[src/rtl/mem_arb_pkg.sv]
`default_nettype none
// ----------------------------------------------------------------------------
// mem_arb_pkg : shared types and width defaults for the RAM arbiter
// Rev 1.0
// ----------------------------------------------------------------------------
package mem_arb_pkg;

    localparam int unsigned c_ADDR_WIDTH = 4;
    localparam int unsigned c_DATA_WIDTH = 8;

    typedef enum logic [0:0] {
        ST_IDLE   = 1'b0,
        ST_ACCESS = 1'b1
    } state_t;

    // Values double as bit positions in the request vector.
    typedef enum logic [1:0] {
        REQ_F = 2'd0,
        REQ_D = 2'd1,
        REQ_P = 2'd2
    } req_id_t;

endpackage
`default_nettype wire

[src/rtl/mem_arb_if.sv]
`default_nettype none
// ----------------------------------------------------------------------------
// mem_arb_if : requester handshakes and RAM-side bus of mem_arbiter
// Program-loader signals exist only with MEM_ARB_PROG_EN.  Rev 1.0
// ----------------------------------------------------------------------------
interface mem_arb_if
    import mem_arb_pkg::*;
#(
    parameter int unsigned DATA_WIDTH = c_DATA_WIDTH,
    parameter int unsigned ADDR_WIDTH = c_ADDR_WIDTH
);
    logic                  i_f_req;
    logic [ADDR_WIDTH-1:0] i_f_addr;
    logic                  o_f_gnt;
    logic                  o_f_rvalid;
    logic [DATA_WIDTH-1:0] o_f_rdata;

    logic                  i_d_req;
    logic                  i_d_we;
    logic                  i_d_jmp;
    logic [ADDR_WIDTH-1:0] i_d_addr;
    logic [DATA_WIDTH-1:0] i_d_wdata;
    logic                  o_d_gnt;
    logic                  o_d_rvalid;
    logic [DATA_WIDTH-1:0] o_d_rdata;

    logic                  o_ram_we;
    logic                  o_ram_jmp;
    logic [DATA_WIDTH-1:0] o_ram_addr;
    logic [DATA_WIDTH-1:0] o_ram_wdata;
    logic [DATA_WIDTH-1:0] i_ram_rdata;

`ifdef MEM_ARB_PROG_EN
    logic                  i_p_req;
    logic [ADDR_WIDTH-1:0] i_p_addr;
    logic [DATA_WIDTH-1:0] i_p_wdata;
    logic                  o_p_gnt;
`endif

    modport slave (
        input  i_f_req, i_f_addr,
        output o_f_gnt, o_f_rvalid, o_f_rdata,
        input  i_d_req, i_d_we, i_d_jmp, i_d_addr, i_d_wdata,
        output o_d_gnt, o_d_rvalid, o_d_rdata,
        output o_ram_we, o_ram_jmp, o_ram_addr, o_ram_wdata,
        input  i_ram_rdata
`ifdef MEM_ARB_PROG_EN
        , input  i_p_req, i_p_addr, i_p_wdata
        , output o_p_gnt
`endif
    );

    modport master (
        output i_f_req, i_f_addr,
        input  o_f_gnt, o_f_rvalid, o_f_rdata,
        output i_d_req, i_d_we, i_d_jmp, i_d_addr, i_d_wdata,
        input  o_d_gnt, o_d_rvalid, o_d_rdata,
        input  o_ram_we, o_ram_jmp, o_ram_addr, o_ram_wdata,
        output i_ram_rdata
`ifdef MEM_ARB_PROG_EN
        , output i_p_req, i_p_addr, i_p_wdata
        , input  o_p_gnt
`endif
    );

endinterface
`default_nettype wire

[src/rtl/mem_arb_rr.sv]
`default_nettype none
// ----------------------------------------------------------------------------
// mem_arb_rr : winner select, loader first, then round-robin fetch/data
// Rev 1.0
// ----------------------------------------------------------------------------
module mem_arb_rr
    import mem_arb_pkg::*;
(
    input  logic [2:0] i_req,
    input  logic       i_last_d,
    output logic       o_valid,
    output req_id_t    o_winner
);

    always_comb begin
        o_valid  = |i_req;
        o_winner = REQ_F;
        if (i_req[REQ_P]) begin
            o_winner = REQ_P;
        end else if (i_req[REQ_F] && i_req[REQ_D]) begin
            o_winner = i_last_d ? REQ_F : REQ_D;
        end else if (i_req[REQ_D]) begin
            o_winner = REQ_D;
        end
    end

endmodule
`default_nettype wire

[src/rtl/mem_arbiter.sv]
`default_nettype none
// ----------------------------------------------------------------------------
// mem_arbiter : two-cycle shared access to the single-port program/data RAM
// MEM_ARB_PROG_EN adds a highest-priority write-only loader port.  Rev 1.0
// ----------------------------------------------------------------------------
module mem_arbiter
    import mem_arb_pkg::*;
#(
    parameter int unsigned DATA_WIDTH = c_DATA_WIDTH,
    parameter int unsigned ADDR_WIDTH = c_ADDR_WIDTH
) (
    input  logic     i_clk,
    input  logic     i_rst,
    mem_arb_if.slave bus
);

    localparam int unsigned c_PAD = DATA_WIDTH - ADDR_WIDTH;

    state_t                r_state,     w_state_nxt;
    req_id_t               r_winner,    w_winner_nxt;
    logic                  r_last_d,    w_last_d_nxt;
    logic                  r_f_gnt,     w_f_gnt_nxt;
    logic                  r_d_gnt,     w_d_gnt_nxt;
    logic                  r_f_rvalid,  w_f_rvalid_nxt;
    logic                  r_d_rvalid,  w_d_rvalid_nxt;
    logic [DATA_WIDTH-1:0] r_f_rdata,   w_f_rdata_nxt;
    logic [DATA_WIDTH-1:0] r_d_rdata,   w_d_rdata_nxt;
    logic                  r_ram_we,    w_ram_we_nxt;
    logic                  r_ram_jmp,   w_ram_jmp_nxt;
    logic [DATA_WIDTH-1:0] r_ram_addr,  w_ram_addr_nxt;
    logic [DATA_WIDTH-1:0] r_ram_wdata, w_ram_wdata_nxt;
`ifdef MEM_ARB_PROG_EN
    logic                  r_p_gnt,     w_p_gnt_nxt;
`endif

    logic [2:0] w_req;
    logic       w_grant_valid;
    req_id_t    w_grant_id;

`ifdef MEM_ARB_PROG_EN
    assign w_req = {bus.i_p_req, bus.i_d_req, bus.i_f_req};
`else
    assign w_req = {1'b0, bus.i_d_req, bus.i_f_req};
`endif

    mem_arb_rr u_rr (
        .i_req    (w_req),
        .i_last_d (r_last_d),
        .o_valid  (w_grant_valid),
        .o_winner (w_grant_id)
    );

    always_comb begin
        w_state_nxt     = r_state;
        w_winner_nxt    = r_winner;
        w_last_d_nxt    = r_last_d;
        w_f_gnt_nxt     = 1'b0;
        w_d_gnt_nxt     = 1'b0;
        w_f_rvalid_nxt  = 1'b0;
        w_d_rvalid_nxt  = 1'b0;
        w_f_rdata_nxt   = r_f_rdata;
        w_d_rdata_nxt   = r_d_rdata;
        w_ram_we_nxt    = 1'b0;
        w_ram_jmp_nxt   = 1'b0;
        w_ram_addr_nxt  = '0;
        w_ram_wdata_nxt = '0;
`ifdef MEM_ARB_PROG_EN
        w_p_gnt_nxt     = 1'b0;
`endif
        case (r_state)
            ST_IDLE: begin
                if (w_grant_valid) begin
                    w_state_nxt  = ST_ACCESS;
                    w_winner_nxt = w_grant_id;
                    case (w_grant_id)
                        REQ_F: begin
                            w_f_gnt_nxt    = 1'b1;
                            w_last_d_nxt   = 1'b0;
                            w_ram_addr_nxt = {{c_PAD{1'b0}}, bus.i_f_addr};
                        end
                        REQ_D: begin
                            w_d_gnt_nxt     = 1'b1;
                            w_last_d_nxt    = 1'b1;
                            w_ram_addr_nxt  = {{c_PAD{1'b0}}, bus.i_d_addr};
                            w_ram_we_nxt    = bus.i_d_we;
                            w_ram_jmp_nxt   = bus.i_d_jmp & ~bus.i_d_we;
                            w_ram_wdata_nxt = bus.i_d_we ? bus.i_d_wdata : '0;
                        end
`ifdef MEM_ARB_PROG_EN
                        // Loader grants leave the fetch/data fairness pointer untouched.
                        REQ_P: begin
                            w_p_gnt_nxt     = 1'b1;
                            w_ram_addr_nxt  = {{c_PAD{1'b0}}, bus.i_p_addr};
                            w_ram_we_nxt    = 1'b1;
                            w_ram_wdata_nxt = bus.i_p_wdata;
                        end
`endif
                        default: w_state_nxt = ST_IDLE;
                    endcase
                end
            end
            ST_ACCESS: begin
                w_state_nxt = ST_IDLE;
                if (r_winner == REQ_F) begin
                    w_f_rvalid_nxt = 1'b1;
                    w_f_rdata_nxt  = bus.i_ram_rdata;
                end else if (r_winner == REQ_D && !r_ram_we) begin
                    w_d_rvalid_nxt = 1'b1;
                    w_d_rdata_nxt  = r_ram_jmp ? {{(DATA_WIDTH-4){1'b0}}, bus.i_ram_rdata[3:0]}
                                               : bus.i_ram_rdata;
                end
            end
            default: w_state_nxt = ST_IDLE;
        endcase
    end

    always_ff @(posedge i_clk or posedge i_rst) begin
        if (i_rst) begin
            r_state     <= ST_IDLE;
            r_winner    <= REQ_F;
            r_last_d    <= 1'b1;
            r_f_gnt     <= 1'b0;
            r_d_gnt     <= 1'b0;
            r_f_rvalid  <= 1'b0;
            r_d_rvalid  <= 1'b0;
            r_f_rdata   <= '0;
            r_d_rdata   <= '0;
            r_ram_we    <= 1'b0;
            r_ram_jmp   <= 1'b0;
            r_ram_addr  <= '0;
            r_ram_wdata <= '0;
`ifdef MEM_ARB_PROG_EN
            r_p_gnt     <= 1'b0;
`endif
        end else begin
            r_state     <= w_state_nxt;
            r_winner    <= w_winner_nxt;
            r_last_d    <= w_last_d_nxt;
            r_f_gnt     <= w_f_gnt_nxt;
            r_d_gnt     <= w_d_gnt_nxt;
            r_f_rvalid  <= w_f_rvalid_nxt;
            r_d_rvalid  <= w_d_rvalid_nxt;
            r_f_rdata   <= w_f_rdata_nxt;
            r_d_rdata   <= w_d_rdata_nxt;
            r_ram_we    <= w_ram_we_nxt;
            r_ram_jmp   <= w_ram_jmp_nxt;
            r_ram_addr  <= w_ram_addr_nxt;
            r_ram_wdata <= w_ram_wdata_nxt;
`ifdef MEM_ARB_PROG_EN
            r_p_gnt     <= w_p_gnt_nxt;
`endif
        end
    end

    assign bus.o_f_gnt     = r_f_gnt;
    assign bus.o_f_rvalid  = r_f_rvalid;
    assign bus.o_f_rdata   = r_f_rdata;
    assign bus.o_d_gnt     = r_d_gnt;
    assign bus.o_d_rvalid  = r_d_rvalid;
    assign bus.o_d_rdata   = r_d_rdata;
    assign bus.o_ram_we    = r_ram_we;
    assign bus.o_ram_jmp   = r_ram_jmp;
    assign bus.o_ram_addr  = r_ram_addr;
    assign bus.o_ram_wdata = r_ram_wdata;
`ifdef MEM_ARB_PROG_EN
    assign bus.o_p_gnt     = r_p_gnt;
`endif

endmodule
`default_nettype wire
[src/flat_wrapper.sv]
// flat-port wrapper written by rule: the top's interface ports become plain ports
module mem_arbiter_flat import mem_arb_pkg::*;
#(
    parameter int unsigned DATA_WIDTH = c_DATA_WIDTH,
    parameter int unsigned ADDR_WIDTH = c_ADDR_WIDTH
)
  (i_clk, i_rst, bus_i_f_req, bus_i_f_addr, bus_o_f_gnt, bus_o_f_rvalid, bus_o_f_rdata, bus_i_d_req, bus_i_d_we, bus_i_d_jmp, bus_i_d_addr, bus_i_d_wdata, bus_o_d_gnt, bus_o_d_rvalid, bus_o_d_rdata, bus_o_ram_we, bus_o_ram_jmp, bus_o_ram_addr, bus_o_ram_wdata, bus_i_ram_rdata);
  mem_arb_if #(.DATA_WIDTH(DATA_WIDTH), .ADDR_WIDTH(ADDR_WIDTH)) bus_i ();
  input  logic i_clk;
  input  logic i_rst;
  input wire logic [$bits(bus_i.i_f_req)-1:0] bus_i_f_req;
  input wire logic [$bits(bus_i.i_f_addr)-1:0] bus_i_f_addr;
  output wire logic [$bits(bus_i.o_f_gnt)-1:0] bus_o_f_gnt;
  output wire logic [$bits(bus_i.o_f_rvalid)-1:0] bus_o_f_rvalid;
  output wire logic [$bits(bus_i.o_f_rdata)-1:0] bus_o_f_rdata;
  input wire logic [$bits(bus_i.i_d_req)-1:0] bus_i_d_req;
  input wire logic [$bits(bus_i.i_d_we)-1:0] bus_i_d_we;
  input wire logic [$bits(bus_i.i_d_jmp)-1:0] bus_i_d_jmp;
  input wire logic [$bits(bus_i.i_d_addr)-1:0] bus_i_d_addr;
  input wire logic [$bits(bus_i.i_d_wdata)-1:0] bus_i_d_wdata;
  output wire logic [$bits(bus_i.o_d_gnt)-1:0] bus_o_d_gnt;
  output wire logic [$bits(bus_i.o_d_rvalid)-1:0] bus_o_d_rvalid;
  output wire logic [$bits(bus_i.o_d_rdata)-1:0] bus_o_d_rdata;
  output wire logic [$bits(bus_i.o_ram_we)-1:0] bus_o_ram_we;
  output wire logic [$bits(bus_i.o_ram_jmp)-1:0] bus_o_ram_jmp;
  output wire logic [$bits(bus_i.o_ram_addr)-1:0] bus_o_ram_addr;
  output wire logic [$bits(bus_i.o_ram_wdata)-1:0] bus_o_ram_wdata;
  input wire logic [$bits(bus_i.i_ram_rdata)-1:0] bus_i_ram_rdata;
  assign bus_i.i_f_req = bus_i_f_req;
  assign bus_i.i_f_addr = bus_i_f_addr;
  assign bus_o_f_gnt = bus_i.o_f_gnt;
  assign bus_o_f_rvalid = bus_i.o_f_rvalid;
  assign bus_o_f_rdata = bus_i.o_f_rdata;
  assign bus_i.i_d_req = bus_i_d_req;
  assign bus_i.i_d_we = bus_i_d_we;
  assign bus_i.i_d_jmp = bus_i_d_jmp;
  assign bus_i.i_d_addr = bus_i_d_addr;
  assign bus_i.i_d_wdata = bus_i_d_wdata;
  assign bus_o_d_gnt = bus_i.o_d_gnt;
  assign bus_o_d_rvalid = bus_i.o_d_rvalid;
  assign bus_o_d_rdata = bus_i.o_d_rdata;
  assign bus_o_ram_we = bus_i.o_ram_we;
  assign bus_o_ram_jmp = bus_i.o_ram_jmp;
  assign bus_o_ram_addr = bus_i.o_ram_addr;
  assign bus_o_ram_wdata = bus_i.o_ram_wdata;
  assign bus_i.i_ram_rdata = bus_i_ram_rdata;
  mem_arbiter #(.DATA_WIDTH(DATA_WIDTH), .ADDR_WIDTH(ADDR_WIDTH)) u_core (.i_clk(i_clk), .i_rst(i_rst), .bus(bus_i));
endmodule
[config.mk]
export PLATFORM = asap7
export DESIGN_NAME = mem_arbiter_flat
export DESIGN_NICKNAME = d
export VERILOG_FILES = /design/src/rtl/mem_arb_pkg.sv /design/src/rtl/mem_arb_if.sv /design/src/rtl/mem_arb_rr.sv /design/src/rtl/mem_arbiter.sv /design/src/flat_wrapper.sv
export SDC_FILE = /design/constraint.sdc
export NUM_CORES = 1
export LEC_CHECK = 0
export BUFFER_PORTS_ARGS = -buffer_cell BUFx2_ASAP7_75t_R
export CAP_MARGIN = 20
export CORE_ASPECT_RATIO = 1.5
export CORE_UTILIZATION = 47
export CORNER = BC
export CTS_BUF_LIST = BUFx8_ASAP7_75t_R
export CTS_CLUSTER_DIAMETER = 10
export CTS_CLUSTER_SIZE = 40
export DETAILED_ROUTE_END_ITERATION = 8
export GPL_TIMING_DRIVEN = 0
export PLACE_DENSITY = 0.78
export SYNTH_ARGS = -nofsm -noshare
export SYNTH_HDL_FRONTEND = slang
export SYNTH_SLANG_ARGS = --single-unit
[constraint.sdc]
# times in ps, capacitances in fF
create_clock -name i_clk -period 160 [get_ports i_clk]
set_input_delay 16 -clock i_clk [delete_from_list [all_inputs] [get_ports i_clk]]
set_output_delay 16 -clock i_clk [all_outputs]
set_load 0.5 [all_outputs]
[asap7_excerpts/config.mk]
# Some lines of asap7/config.mk
# The design's config.mk overrides what is set with ?=.
export DONT_USE_CELLS          = *x1p*_ASAP7* *xp*_ASAP7*
export DONT_USE_CELLS          += SDF* ICG*
export MIN_ROUTING_LAYER       ?= M2
export MIN_CLK_ROUTING_LAYER   ?= M4
export MAX_ROUTING_LAYER       ?= M7
[asap7_excerpts/tech.lef]
# Some lines of asap7/lef/asap7_tech_1x_201209.lef
LAYER M1
  TYPE ROUTING ;
  DIRECTION VERTICAL ;
  PITCH 0.036 ;
  WIDTH 0.018 ;
END M1
LAYER M2
  TYPE ROUTING ;
  DIRECTION HORIZONTAL ;
  WIDTH 0.018 ;
  PITCH 0.045 0.036 ;
END M2
LAYER M3
  TYPE ROUTING ;
  DIRECTION VERTICAL ;
  PITCH 0.036 ;
  WIDTH 0.018 ;
END M3
LAYER M4
  TYPE ROUTING ;
  DIRECTION HORIZONTAL ;
  PITCH 0.048 ;
  WIDTH 0.024 ;
END M4
LAYER M5
  TYPE ROUTING ;
  DIRECTION VERTICAL ;
  PITCH 0.048 ;
  WIDTH 0.024 ;
END M5
LAYER M6
  TYPE ROUTING ;
  DIRECTION HORIZONTAL ;
  PITCH 0.064 ;
  WIDTH 0.032 ;
END M6
LAYER M7
  TYPE ROUTING ;
  DIRECTION VERTICAL ;
  PITCH 0.064 ;
  WIDTH 0.032 ;
  TYPE ROUTING ;
  DIRECTION VERTICAL ;
END M7
# Some lines of asap7/lef/asap7sc7p5t_28_R_1x_220121a.lef
SITE asap7sc7p5t
  CLASS CORE ;
  SIZE 0.054 BY 0.270 ;
END asap7sc7p5t
[asap7_excerpts/setRC.tcl]
# Some lines of asap7/setRC.tcl
# Resistance in kohm and capacitance in fF, per um of wire. Final timing uses extracted values instead.
set_layer_rc -layer M2 -resistance 4.62311E-02 -capacitance 1.84542E-01
set_layer_rc -layer M3 -resistance 3.63251E-02 -capacitance 1.53955E-01
set_layer_rc -layer M4 -resistance 2.03083E-02 -capacitance 1.89434E-01
set_layer_rc -layer M5 -resistance 1.93005E-02 -capacitance 1.71593E-01
set_layer_rc -layer M6 -resistance 1.18619E-02 -capacitance 1.76146E-01
set_layer_rc -layer M7 -resistance 1.25311E-02 -capacitance 1.47030E-01
set_wire_rc -signal -resistance 3.23151E-02 -capacitance 1.73323E-01
set_wire_rc -clock -resistance 5.13971E-02 -capacitance 1.44549E-01
[asap7_excerpts/cells.lib]
/* Excerpt of the cell library that the flow read, with its values unchanged. Cells: for some kinds
   of gate, the type with the most instances after synthesis of run 1. It also covers part of the
   worst setup path after synthesis of run 1. Some of that path's arcs have their delay table, with
   only the index points near the path's slews and loads. Of an arc's conditions, only those that
   set its delay on the path are kept. The other tables are samples, cut to their first index
   points. Units and nominal conditions, the same in each file, are given once. Other cells,
   attributes and tables are omitted. */
/* asap7/lib/NLDM/asap7sc7p5t_INVBUF_RVT_FF_nldm_220122.lib.gz */
library (asap7sc7p5t_INVBUF_RVT_FF_nldm_211120) {
  delay_model : table_lookup;
  capacitive_load_unit (1,ff);
  leakage_power_unit : "1pW";
  time_unit : "1ps";
  voltage_unit : "1V";
  nom_temperature : 0;
  nom_voltage : 0.77;
  operating_conditions (PVT_0P77V_0C) {
    process : 1;
    temperature : 0;
    voltage : 0.77;
  }
  lu_table_template (delay_template_7x7_x1) {
    variable_1 : input_net_transition;
    variable_2 : total_output_net_capacitance;
  }
  cell (BUFx6f_ASAP7_75t_R) {
    area : 0.1458;
    pin (Y) {
      direction : output;
      function : "A";
      timing () {
        related_pin : "A";
        timing_sense : positive_unate;
        timing_type : combinational;
        cell_rise (delay_template_7x7_x1) {
          index_1 ("10, 20");
          index_2 ("5.76, 11.52, 23.04");
          values ( \
            "14.4453, 17.3573, 22.7503", \
            "17.0001, 19.9247, 25.3504" \
          );
        }
      }
    }
    pin (A) {
      direction : input;
      capacitance : 1.33316;
      rise_capacitance : 1.33316;
      fall_capacitance : 1.32962;
    }
  }
  cell (INVx1_ASAP7_75t_R) {
    area : 0.04374;
    leakage_power () {
      value : 32.6162;
    }
    pin (Y) {
      direction : output;
      function : "!A";
    }
    pin (A) {
      direction : input;
      capacitance : 0.683716;
      rise_capacitance : 0.683678;
      fall_capacitance : 0.683716;
    }
  }
}
/* asap7/lib/NLDM/asap7sc7p5t_OA_RVT_FF_nldm_211120.lib.gz */
library (asap7sc7p5t_OA_RVT_FF_nldm_211120) {
  lu_table_template (delay_template_7x7_x1) {
    variable_1 : input_net_transition;
    variable_2 : total_output_net_capacitance;
  }
  cell (OA211x2_ASAP7_75t_R) {
    area : 0.11664;
    pin (Y) {
      direction : output;
      function : "(A1 * B * C) + (A2 * B * C)";
      timing () {
        related_pin : "C";
        timing_sense : positive_unate;
        timing_type : combinational;
        when : "(A1 * !A2 * B)";
        cell_rise (delay_template_7x7_x1) {
          index_1 ("5, 10, 20");
          index_2 ("1.44, 2.88");
          values ( \
            "20.1835, 23.0649", \
            "20.9652, 23.8461", \
            "22.3236, 25.1895" \
          );
        }
      }
    }
    pin (A1) {
      direction : input;
      capacitance : 0.541166;
      rise_capacitance : 0.536639;
      fall_capacitance : 0.541166;
    }
    pin (A2) {
      direction : input;
      capacitance : 0.570419;
      rise_capacitance : 0.570067;
      fall_capacitance : 0.570419;
    }
    pin (B) {
      direction : input;
      capacitance : 0.437017;
      rise_capacitance : 0.437017;
      fall_capacitance : 0.430291;
    }
    pin (C) {
      direction : input;
      capacitance : 0.447261;
      rise_capacitance : 0.447261;
      fall_capacitance : 0.439142;
    }
  }
  cell (OA21x2_ASAP7_75t_R) {
    area : 0.10206;
    leakage_power () {
      value : 118.393;
    }
    pin (Y) {
      direction : output;
      function : "(A1 * B) + (A2 * B)";
    }
    pin (A1) {
      direction : input;
      capacitance : 0.618357;
      rise_capacitance : 0.61012;
      fall_capacitance : 0.618357;
    }
    pin (A2) {
      direction : input;
      capacitance : 0.64849;
      rise_capacitance : 0.64849;
      fall_capacitance : 0.648421;
    }
    pin (B) {
      direction : input;
      capacitance : 0.636321;
      rise_capacitance : 0.636321;
      fall_capacitance : 0.629252;
    }
  }
}
/* asap7/lib/NLDM/asap7sc7p5t_SIMPLE_RVT_FF_nldm_211120.lib.gz */
library (asap7sc7p5t_SIMPLE_RVT_FF_nldm_250407) {
  lu_table_template (delay_template_7x7) {
    variable_1 : input_net_transition;
    variable_2 : total_output_net_capacitance;
  }
  cell (AND2x4_ASAP7_75t_R) {
    area : 0.1458;
    pin (Y) {
      direction : output;
      function : "(A * B)";
      timing () {
        related_pin : "B";
        timing_sense : positive_unate;
        timing_type : combinational;
        cell_rise (delay_template_7x7) {
          index_1 ("5, 10, 20");
          index_2 ("2.88, 5.76, 11.52");
          values ( \
            "14.0492, 16.5452, 20.8609", \
            "15.5063, 17.9984, 22.314", \
            "18.0845, 20.5913, 24.9055" \
          );
        }
      }
    }
    pin (A) {
      direction : input;
      capacitance : 1.12829;
      rise_capacitance : 1.12829;
      fall_capacitance : 1.10568;
    }
    pin (B) {
      direction : input;
      capacitance : 1.0873;
      rise_capacitance : 1.08537;
      fall_capacitance : 1.0873;
    }
  }
}
/* asap7/lib/NLDM/asap7sc7p5t_SEQ_RVT_FF_nldm_220123.lib */
library (asap7sc7p5t_SEQ_RVT_FF_nldm_220123) {
  lu_table_template (delay_template_7x7) {
    variable_1 : input_net_transition;
    variable_2 : total_output_net_capacitance;
  }
  power_lut_template (passive_power_template_7x1) {
    variable_1 : input_transition_time;
  }
  cell (DFFASRHQNx1_ASAP7_75t_R) {
    area : 0.37908;
    leakage_power () {
      value : 190.671;
    }
    pin (QN) {
      direction : output;
      function : "IQN";
      timing () {
        related_pin : "CLK";
        timing_sense : non_unate;
        timing_type : rising_edge;
        cell_rise (delay_template_7x7) {
          index_1 ("5, 10, 20");
          index_2 ("0.72, 1.44");
          values ( \
            "36.9439, 40.4758", \
            "38.459, 42.001", \
            "41.1668, 44.7092" \
          );
        }
      }
    }
    pin (CLK) {
      direction : input;
      capacitance : 0.503152;
      rise_capacitance : 0.503152;
      fall_capacitance : 0.502958;
      internal_power () {
        when : "(!D * !RESETN * !SETN * !QN)";
        rise_power (passive_power_template_7x1) {
          index_1 ("5, 10");
          values ( \
            "0.3345, 0.32966" \
          );
        }
      }
    }
    pin (D) {
      direction : input;
      capacitance : 0.623429;
      rise_capacitance : 0.623429;
      fall_capacitance : 0.620511;
    }
    pin (RESETN) {
      direction : input;
      capacitance : 0.802909;
      rise_capacitance : 0.802909;
      fall_capacitance : 0.800303;
    }
    pin (SETN) {
      direction : input;
      capacitance : 1.16446;
      rise_capacitance : 1.16211;
      fall_capacitance : 1.16446;
    }
    ff (IQN,IQNN) {
      clear : "!SETN";
      clocked_on : "CLK";
      next_state : "!D";
      preset : "!RESETN";
    }
  }
}
# Cells and area after synthesis of run 1, for the excerpt's cell types
# synth_cells_by_type
lib_cell,count,area_um2
INVx1,43,1.881
DFFASRHQNx1,37,14.026
OA21x2,11,1.123
AND2x4,9,1.312
BUFx6f,2,0.292
OA211x2,1,0.117
other types (14),53,4.841
all cells,156,23.590

# Slew, load and delay along the worst setup path after synthesis of run 1
# OpenSTA, ideal clock, no wires.
# synth_launch
path_type,register to register
launch_clk_at_ps,0.0
# synth_arcs
lib_cell,pins,edge_in_out,in_slew_ps,fanout,output_load_fF,cell_delay_ps,out_arrival_ps
DFFASRHQNx1,CLK to QN,rise to rise,0.0,1,1.33,38.4,38.4
BUFx6f,A to Y,rise to rise,17.7,8,5.80,16.4,54.9
AND2x4,A to Y,rise to rise,9.4,2,1.08,13.5,68.3
OA211x2,C to Y,rise to rise,5.6,1,1.33,20.1,88.4
BUFx6f,A to Y,rise to rise,10.4,9,9.31,16.3,104.7
AND2x4,B to Y,rise to rise,12.7,1,0.62,14.2,119.0
# synth_capture
arrival_ps,119.0
required_ps,145.5
setup_slack_ps,26.5

==> results of run 1 <==
layout by cell type, fill, tap and decap left out, drive strengths merged:
master     netlist  final
OA21            11     11
AOI21            6      6
TIELO            1      4
OR3              9      9
AND2            16     16
BUF             10     97
AO32             4      4
AND3             4      4
TIEHI            1     37
AO21             6      6
OA211            1      1
NOR2             1      1
AND4             5      5
DFFASRHQN       37     37
INV             44     45
tightest hold or removal path, delay by kind of cell:
family,cells,cell delay [ps]
and+or+nand+nor,1,12
AOI/OAI and AO/OA,1,13
buffers and inverters,1,10
stage by stage:
stage	area, um2	util	total power, uW	cells	setup slack [ps]
2_1_floorplan	25.3	-	645	195	26.5
3_3_place_gp	31.7	0.662	767	320	13.4
3_5_place_dp	31.7	0.662	773	320	12.2
4_1_cts	34.1	0.713	1100	344	21.2
5_1_grt	34.4	0.718	1130	345	17.9
6_report	34.4	0.718	1090	345	19.9
area by class of cell:
class	count	area (um2)
flip-flops and latches	37	14.0
fillers	265	13.5
multi-input cells	63	6.59
repair buffers	80	5.99
inverters	44	1.95
well taps	62	1.81
tie cells	41	1.79
clock buffers	7	1.22
plain buffers	10	0.933
clock inverters	1	0.0583
synthesized netlist by cell type:
cell	number	area share
TIELOx1	1	0.0019
DFFASRHQNx1	37	0.59
AND2x4	9	0.056
BUFx2	6	0.019
BUFx6f	2	0.012
OR3x1	9	0.033
BUFx3	1	0.0037
AO21x1	6	0.022
BUFx4f	1	0.0049
INVx3	1	0.0031
AND3x1	4	0.015
AND2x2	7	0.026
TIEHIx1	1	0.0019
OA211x2	1	0.0049
NOR2x1	1	0.0037
OA21x2	11	0.048
AO32x1	4	0.020
AOI21x1	6	0.030
AND4x1	5	0.022
INVx1	43	0.080
power groups by stage:
stage	sequential [uW]	clock [uW]	combinational, uW
3_3_place_gp	447	0	320
6_report	440	317	333
2_1_floorplan	444	0	202
5_1_grt	445	331	354
3_5_place_dp	449	0	324
4_1_cts	442	319	334
routing by layer:
layer,part of all wire,up-vias,routed length [um]
M2,0.28,862,127
M5,0.091,0,41
M1,-,682,-
M7,0,-,0
M4,0.096,43,43
M3,0.53,103,238
M6,0,0,0
cells by family after synthesis:
kind of cell	count (synthesis)
AO/OA/AOI/OAI	28
flip-flops	37
other	2
AND/OR/NAND/NOR	35
buffers and inverters	54
registers in the layout, indices dropped and copies added, names as in the netlist:
name,cells
u_core.bus.o_d_rvalid,1
u_core.bus.o_f_gnt,1
u_core.bus.o_d_rdata,8
u_core.bus.o_d_gnt,1
u_core.r_winner,1
u_core.bus.o_f_rvalid,1
u_core.r_state,1
u_core.r_last_d,1
u_core.bus.o_ram_we,1
u_core.bus.o_ram_addr,4
u_core.bus.o_f_rdata,8
u_core.bus.o_ram_wdata,8
u_core.bus.o_ram_jmp,1
path summary, 6_finish.rpt:
check,from,endpoint,slack (ps),cells past startpoint
min in group asynchronous,i_rst,u_core.bus.o_ram_wdata[3]$_DFF_PP0_,6,2
min,bus_i_d_addr[2],u_core.bus.o_ram_addr[2]$_DFF_PP0_,3,3
max reg2reg,u_core.r_state$_DFF_PP0_,u_core.bus.o_ram_wdata[7]$_DFF_PP0_,20,5
min reg2reg,u_core.bus.o_d_rdata[0]$_DFFE_PP0P_,u_core.bus.o_d_rdata[0]$_DFFE_PP0P_,39,1
max in group asynchronous,i_rst,u_core.r_last_d$_DFFE_PP1P_,79,3
max,u_core.r_state$_DFF_PP0_,u_core.bus.o_ram_wdata[7]$_DFF_PP0_,20,5
==> metrics.cfg, run 1 <==
[final_layout]
drive_above_1_share=0.449
antennaDiodeCount=0
finalNetCount=312
syn2layout_area_growth_pct=45.7

[synth]
synth-compound-area-share=0.124
synth.avg_cell_area_um2=0.151
ys.warnings.count=1
syn-cell-area_um2=23.6
synth_seq_cells=37
synthAdderAreaFrac=0
syn_inst=156
ys_types=20
synth_comb_area_leader=simple AND/OR/NAND/NOR gates
synth_seq_area_share=0.595
synth_xor_area_frac=0
synth-simple-area-share=0.155

[timing]
finalHoldViolations=0
tns_ps=0
slew_violations=0
fmax_mhz=7140
relSlewSlack=0.631
whs_ps=3.28
rsz0062_at_grt=no
finalSetupViolations=0
clock_skew_ps=1.80
post-route-min-period_ps=140
finalCritPeriodShare=0.875
worst_slew_pin_slew_ps=118

[routing]
drt_iter0_markers=37
wirelength_um=450
viasPerCell=4.90
num_vias=1690
wl_per_cell_um=1.30
route.detailed.drc=0
dr.pass1.iters=2
ant_nets=0

[clocking]
cts_made_buffers=5
cts_tree=done
clock_latency_ps=36
htreeDepth=2
clock_path_buffers=2
clk_pin_slew_ps=11
cts_setup_buffers=0
cts_resized=0
cts_num_sinks=37
cts_hold_buf=16
root_buffer=BUFx8

[global_routing]
gr-max-usage-layer=M3
grt_pass1_wl_um=723
overflow=0
grt_pass1_vias=1670
grt_max_degree=38
use_m4=0.0322
gr-usage-m3=0.157
track_usage=0.0713
gr-usage-m2=0.112

[placed_design]
routabilityCongestion=0.502
hpwl_um=356
port_buffers=63

[floorplanning]
chipHeight_um=10.7
io_pins=68
die_x_um=7.78
initial_utilization=0.492
core-area_um2=47.9
dieArea_um2=83.1
placementRows=31

[pwr]
p_comb_frac=0.305
seqPwrFrac=0.404
p_leak_uw=0.0162
power_density_mw_per_mm2=31700
p_sw_uw=302
ir_worst_vdd_v=0.0145
switching_share=0.277
intPower_uw=788
pwr-share-clk=0.291

[setup_path]
crit_type=flop to flop
worstPathRequired_ps=183
cpPeakStageDelay_ps=42
path_delay_family=flip-flops
worstSetupEndpointType=flop
arrival_ps=163
cp_max_fo=9
cp_slowest_cell=DFFASRHQNx1
crit_buf_inv=2
path_cells=BUFx6f -> AND2x4 -> OA211x2 -> BUFx6f -> AND2x4
crit_path_start_kind=flop

[flow_run]
max_cap_violations=0

[hold_path]
hold_path_class=primary input to flop

[run_status]
status=finished, final reports clean

Note: power is estimated with default switching activity, not from simulation.
==> run 2: changes to the inputs <==
- CAP_MARGIN: 20 -> 15
- GPL_ROUTABILITY_DRIVEN: not set -> 0
- RECOVER_POWER: not set -> 25
==> run 2 against run 1 <==
Clock power about the same. Combinational power about the same. Total power down 0.21%. Sequential share of layout area up 0.28 points. First-iteration DRC count down 2.7%. Flip-flop and latch count unchanged. Cell count down 0.29%. Critical path type unchanged. Largest power group unchanged. Highest routed layer unchanged.
==> metrics.cfg, run 2 (same netlist as run 1, synthesis figures left out) <==
[hold_path]
hold_path_class=primary input to flop
min_from=bus_i_d_addr[2]

[final_layout]
most-common-layout-cells=85 x BUFx2, 43 x INVx1, 37 x DFFASRHQNx1, 37 x TIEHIx1, 11 x OA21x2
fillers=267
drive_above_1_share=0.447
syn2layout_area_growth_pct=44.7
antennaDiodeCount=0
finalNetCount=311
final_common_cell=BUFx2
fin_util=0.713

[floorplanning]
initial_utilization=0.492
chipHeight_um=10.7
dieArea_um2=83.1
io_pins=68
core-area_um2=47.9
die_x_um=7.78
placementRows=31

[run_status]
status=finished, final reports clean

[clocking]
clock_latency_ps=36
cts_setup_buffers=0
cts_made_buffers=5
cts_hold_buf=16
clock_path_buffers=2
root_buffer=BUFx8
cts_resized=0
cts_num_sinks=37
clk_pin_slew_ps=12
cts_tree=done
htreeDepth=2

[pwr]
power_density_mw_per_mm2=31900
ir_worst_vdd_v=0.0145
p_leak_uw=0.0159

[timing]
finalSetupViolations=0
post-route-min-period_ps=140
clock_skew_ps=1.75
rsz0062_at_grt=no
fmax_mhz=7140
finalHoldViolations=0
relSlewSlack=0.314
worst_slew_pin_slew_ps=219
tns_ps=0
slew_violations=0
finalCritPeriodShare=0.875

[setup_path]
worstPathRequired_ps=183
cpPeakStageDelay_ps=42
cp_slowest_cell=DFFASRHQNx1
startpoint=u_core.r_state$_DFF_PP0_
path_cells=BUFx6f -> AND2x4 -> OA211x2 -> BUFx6f -> AND2x4
crit_type=flop to flop
crit_path_start_kind=flop
arrival_ps=163
crit_buf_inv=2
worstSetupEndpointType=flop
r2r-start=u_core.r_state$_DFF_PP0_
cp_max_fo=9
path_delay_family=flip-flops

[global_routing]
track_usage=0.0713
grt_max_degree=38
grt_pass1_vias=1670
grt_pass1_wl_um=723
overflow=0

[routing]
ant_nets=0
wl_per_cell_um=1.30
drt_iter0_markers=36
dr_wl_m3_um=239
dr.pass1.iters=2
route.detailed.drc=0
wl_m2_um=122
wirelength_um=446
num_vias=1692
dr_wl_m4_um=43
viasPerCell=4.92

[flow_run]
max_cap_violations=0

[placed_design]
port_buffers=63
hpwl_um=356

-- run 2: cell types whose count changed in the layout (fill, tap and decap cells not counted) --
cell	delta
BUFx12	-1
-- run 2: per-layer routing --
layer  vias to the layer above  track usage  share of wire
M4                          43       0.0322          0.096
M7                           -            0              0
M3                         105        0.157           0.54
M1                         680            -              -
M6                           0            0              0
M2                         864        0.112           0.27
M5                           0       0.0488          0.090
-- run 2: report_power, final --
group	leakage [uW]	internal, uW	switching [uW]	total, uW
registers	0.00417	402	38.5	441
logic	0.0107	185	145	330
clock network	0.00110	199	118	317
-- run 2: layout make-up --
type	instances	area (um2)	share of cell area
Sequential cell	37	14.0	0.411
Multi-Input combinational cell	63	6.59	0.193
Timing Repair Buffer	79	5.76	0.169
Inverter	44	1.95	0.0572
Tap cell	62	1.81	0.0529
Tie cell	41	1.79	0.0525
Clock buffer	7	1.22	0.0359
Buffer	10	0.933	0.0273
Clock inverter	1	0.0583	0.00171
-- run 2: worst reg2reg max path: cells and delay by family (launching register included) --
family / cells / stage delay (ps)
compound gates: 1 / 20
flops: 1 / 42
buf+inv: 2 / 33
simple gates: 2 / 32
-- run 2: metrics by stage --
| step | cell area, um2 | hold slack [ps] | total power, uW | cells | setup WS, ps |
|---|---|---|---|---|---|
| finish | 34.1 | 3.02 | 1090 | 344 | 19.9 |
| global route | 34.1 | 2.40 | 1130 | 344 | 17.9 |
| CTS | 34.1 | 2.99 | 1100 | 344 | 21.2 |
| detailed placement | 31.7 | 29.2 | 773 | 320 | 12.2 |
| global placement | 31.7 | 29.0 | 767 | 320 | 13.4 |
| floorplan | 25.3 | 16.0 | 645 | 195 | 26.5 |
-- run 2: worst paths after layout --
kind | end | slack, ps | cells past startpoint
hold reg to reg | u_core.bus.o_d_rdata[0]$_DFFE_PP0P_ | 39 | 1
hold / removal | u_core.bus.o_ram_addr[2]$_DFF_PP0_ | 3 | 3
setup / recovery | u_core.bus.o_ram_wdata[7]$_DFF_PP0_ | 20 | 5
min in group asynchronous | u_core.bus.o_ram_wdata[3]$_DFF_PP0_ | 37 | 2
max in group asynchronous | u_core.r_last_d$_DFFE_PP1P_ | 52 | 2
setup reg to reg | u_core.bus.o_ram_wdata[7]$_DFF_PP0_ | 20 | 5
==> run 3: changes to the inputs <==
- CORE_UTILIZATION: 47 -> 52
- PLACE_DENSITY: 0.78 -> 0.84
==> run 3 against run 2 <==
Critical path depth unchanged. Via count up 1.7%. Largest power group unchanged. Critical endpoint is now u_core.bus.o_ram_wdata[3]$_DFF_PP0_. Worst setup slack worse by 2.1 ps. Clock skew about the same.
==> metrics.cfg, run 3 (same netlist as run 1, synthesis figures left out) <==
[floorplanning]
core-area_um2=44.2
die_x_um=7.50
io_pins=68
initial_utilization=0.534
placementRows=30
chipHeight_um=10.2
dieArea_um2=76.9

[clocking]
cts_made_buffers=5
cts_num_sinks=37
cts_tree=done
htreeDepth=2
cts_resized=0
clock_latency_ps=36
root_buffer=BUFx8
clk_pin_slew_ps=11
clock_path_buffers=2

[final_layout]
register_area_um2=14.0
most-common-layout-cells=85 x BUFx2, 46 x INVx1, 37 x DFFASRHQNx1, 37 x TIEHIx1, 11 x OA21x2
finalNetCount=311
fillers=244
syn2layout_area_growth_pct=43.3
antennaDiodeCount=0
multi_input_area_um2=6.59
final_common_cell=BUFx2
drive_above_1_share=0.436

[hold_path]
hold_path_class=primary input to flop

[setup_path]
crit_type=flop to flop
arrival_ps=164
worstSetupEndpointType=flop
reg2reg_slack_ps=18
crit_path_start_kind=flop
worstPathRequired_ps=182
cp_max_fo=9

[timing]
relSlewSlack=0.293
worst_slew_pin_slew_ps=226
rsz0062_at_grt=no
fmax_mhz=7040
finalSetupViolations=0
slew_violations=0
fin_ws_ps=17.9
tns_ps=0
finalHoldViolations=0
finalCritPeriodShare=0.888
clock_skew_ps=1.70
post-route-min-period_ps=142

[flow_run]
max_cap_violations=0

[global_routing]
grt_pass1_vias=1768
grt_max_degree=38
overflow=0
grt_pass1_wl_um=746
track_usage=0.0771

[placed_design]
hpwl_um=355
port_buffers=63
dp_worst_setup_slack_ps=10.9

[pwr]
power_density_mw_per_mm2=30500
p_leak_uw=0.0157
ir_worst_vdd_v=0.0168
power_uw=1030

[routing]
wl_per_cell_um=1.29
drt_iter0_markers=24
ant_nets=0
viasPerCell=5.03
dr.pass1.iters=2
num_vias=1720
route.detailed.drc=0
wirelength_um=442

[run_status]
status=finished, final reports clean

-- run 3: cell count changes in the layout (fill, tap and decap cells not counted), sizes merged --
cell / change
INV: +2
BUF: -2
-- run 3: layout make-up --
class                   instances  area share
clock inverters                 3     0.00388
flip-flops and latches         37       0.415
well taps                      60      0.0517
clock buffers                   5      0.0259
repair buffers                 79       0.170
plain buffers                  10      0.0276
multi-input cells              63       0.195
inverters                      44      0.0578
tie cells                      41      0.0530
-- run 3: final timing paths --
check                                                         start                             endpoint  depth (start not counted)
worst max-delay path                       u_core.r_state$_DFF_PP0_  u_core.bus.o_ram_wdata[3]$_DFF_PP0_                          5
worst min-delay path                                bus_i_d_addr[1]   u_core.bus.o_ram_addr[1]$_DFF_PP0_                          3
worst max register to register             u_core.r_state$_DFF_PP0_  u_core.bus.o_ram_wdata[3]$_DFF_PP0_                          5
worst min register to register  u_core.bus.o_d_rdata[1]$_DFFE_PP0P_  u_core.bus.o_d_rdata[1]$_DFFE_PP0P_                          1
max in group asynchronous                                     i_rst          u_core.r_last_d$_DFFE_PP1P_                          2
min in group asynchronous                                     i_rst      u_core.bus.o_d_rvalid$_DFF_PP0_                          2
-- run 3: power breakdown --
part           switching (uW)  internal [uW]
logic                     145            185
registers                40.1            403
clock network             113            146
total                     298            733
-- run 3: per-layer routing --
metal	GRT usage	wire length, um	vias to the layer above
M4	0.0300	41	39
M2	0.129	130	872
M6	0	0	0
M3	0.170	232	129
M7	0	0	-
M1	-	-	680
M5	0.0490	39	0
-- run 3: stage by stage --
step	area, um2	hold slack, ps	utilization	cells
2_1_floorplan	25.3	16.0	-	195
3_3_place_gp	31.6	28.5	0.716	318
3_5_place_dp	31.6	28.5	0.716	318
4_1_cts	33.8	3.25	0.765	342
5_1_grt	33.8	2.78	0.765	342
6_report	33.8	3.76	0.765	342
-- run 3: repair_timing --
action,4_1_cts,5_1_grt
setup buffers,0,0
endpoints found under the hold margin,14,0
hold buffers,16,0
-- run 3: critical path, cell delays in order, from the launching register on --
cell and delay, ps:
DFFASRHQNx1 43, BUFx6f 17, AND2x4 14, OA211x2 20
BUFx6f 16, AND2x4 15
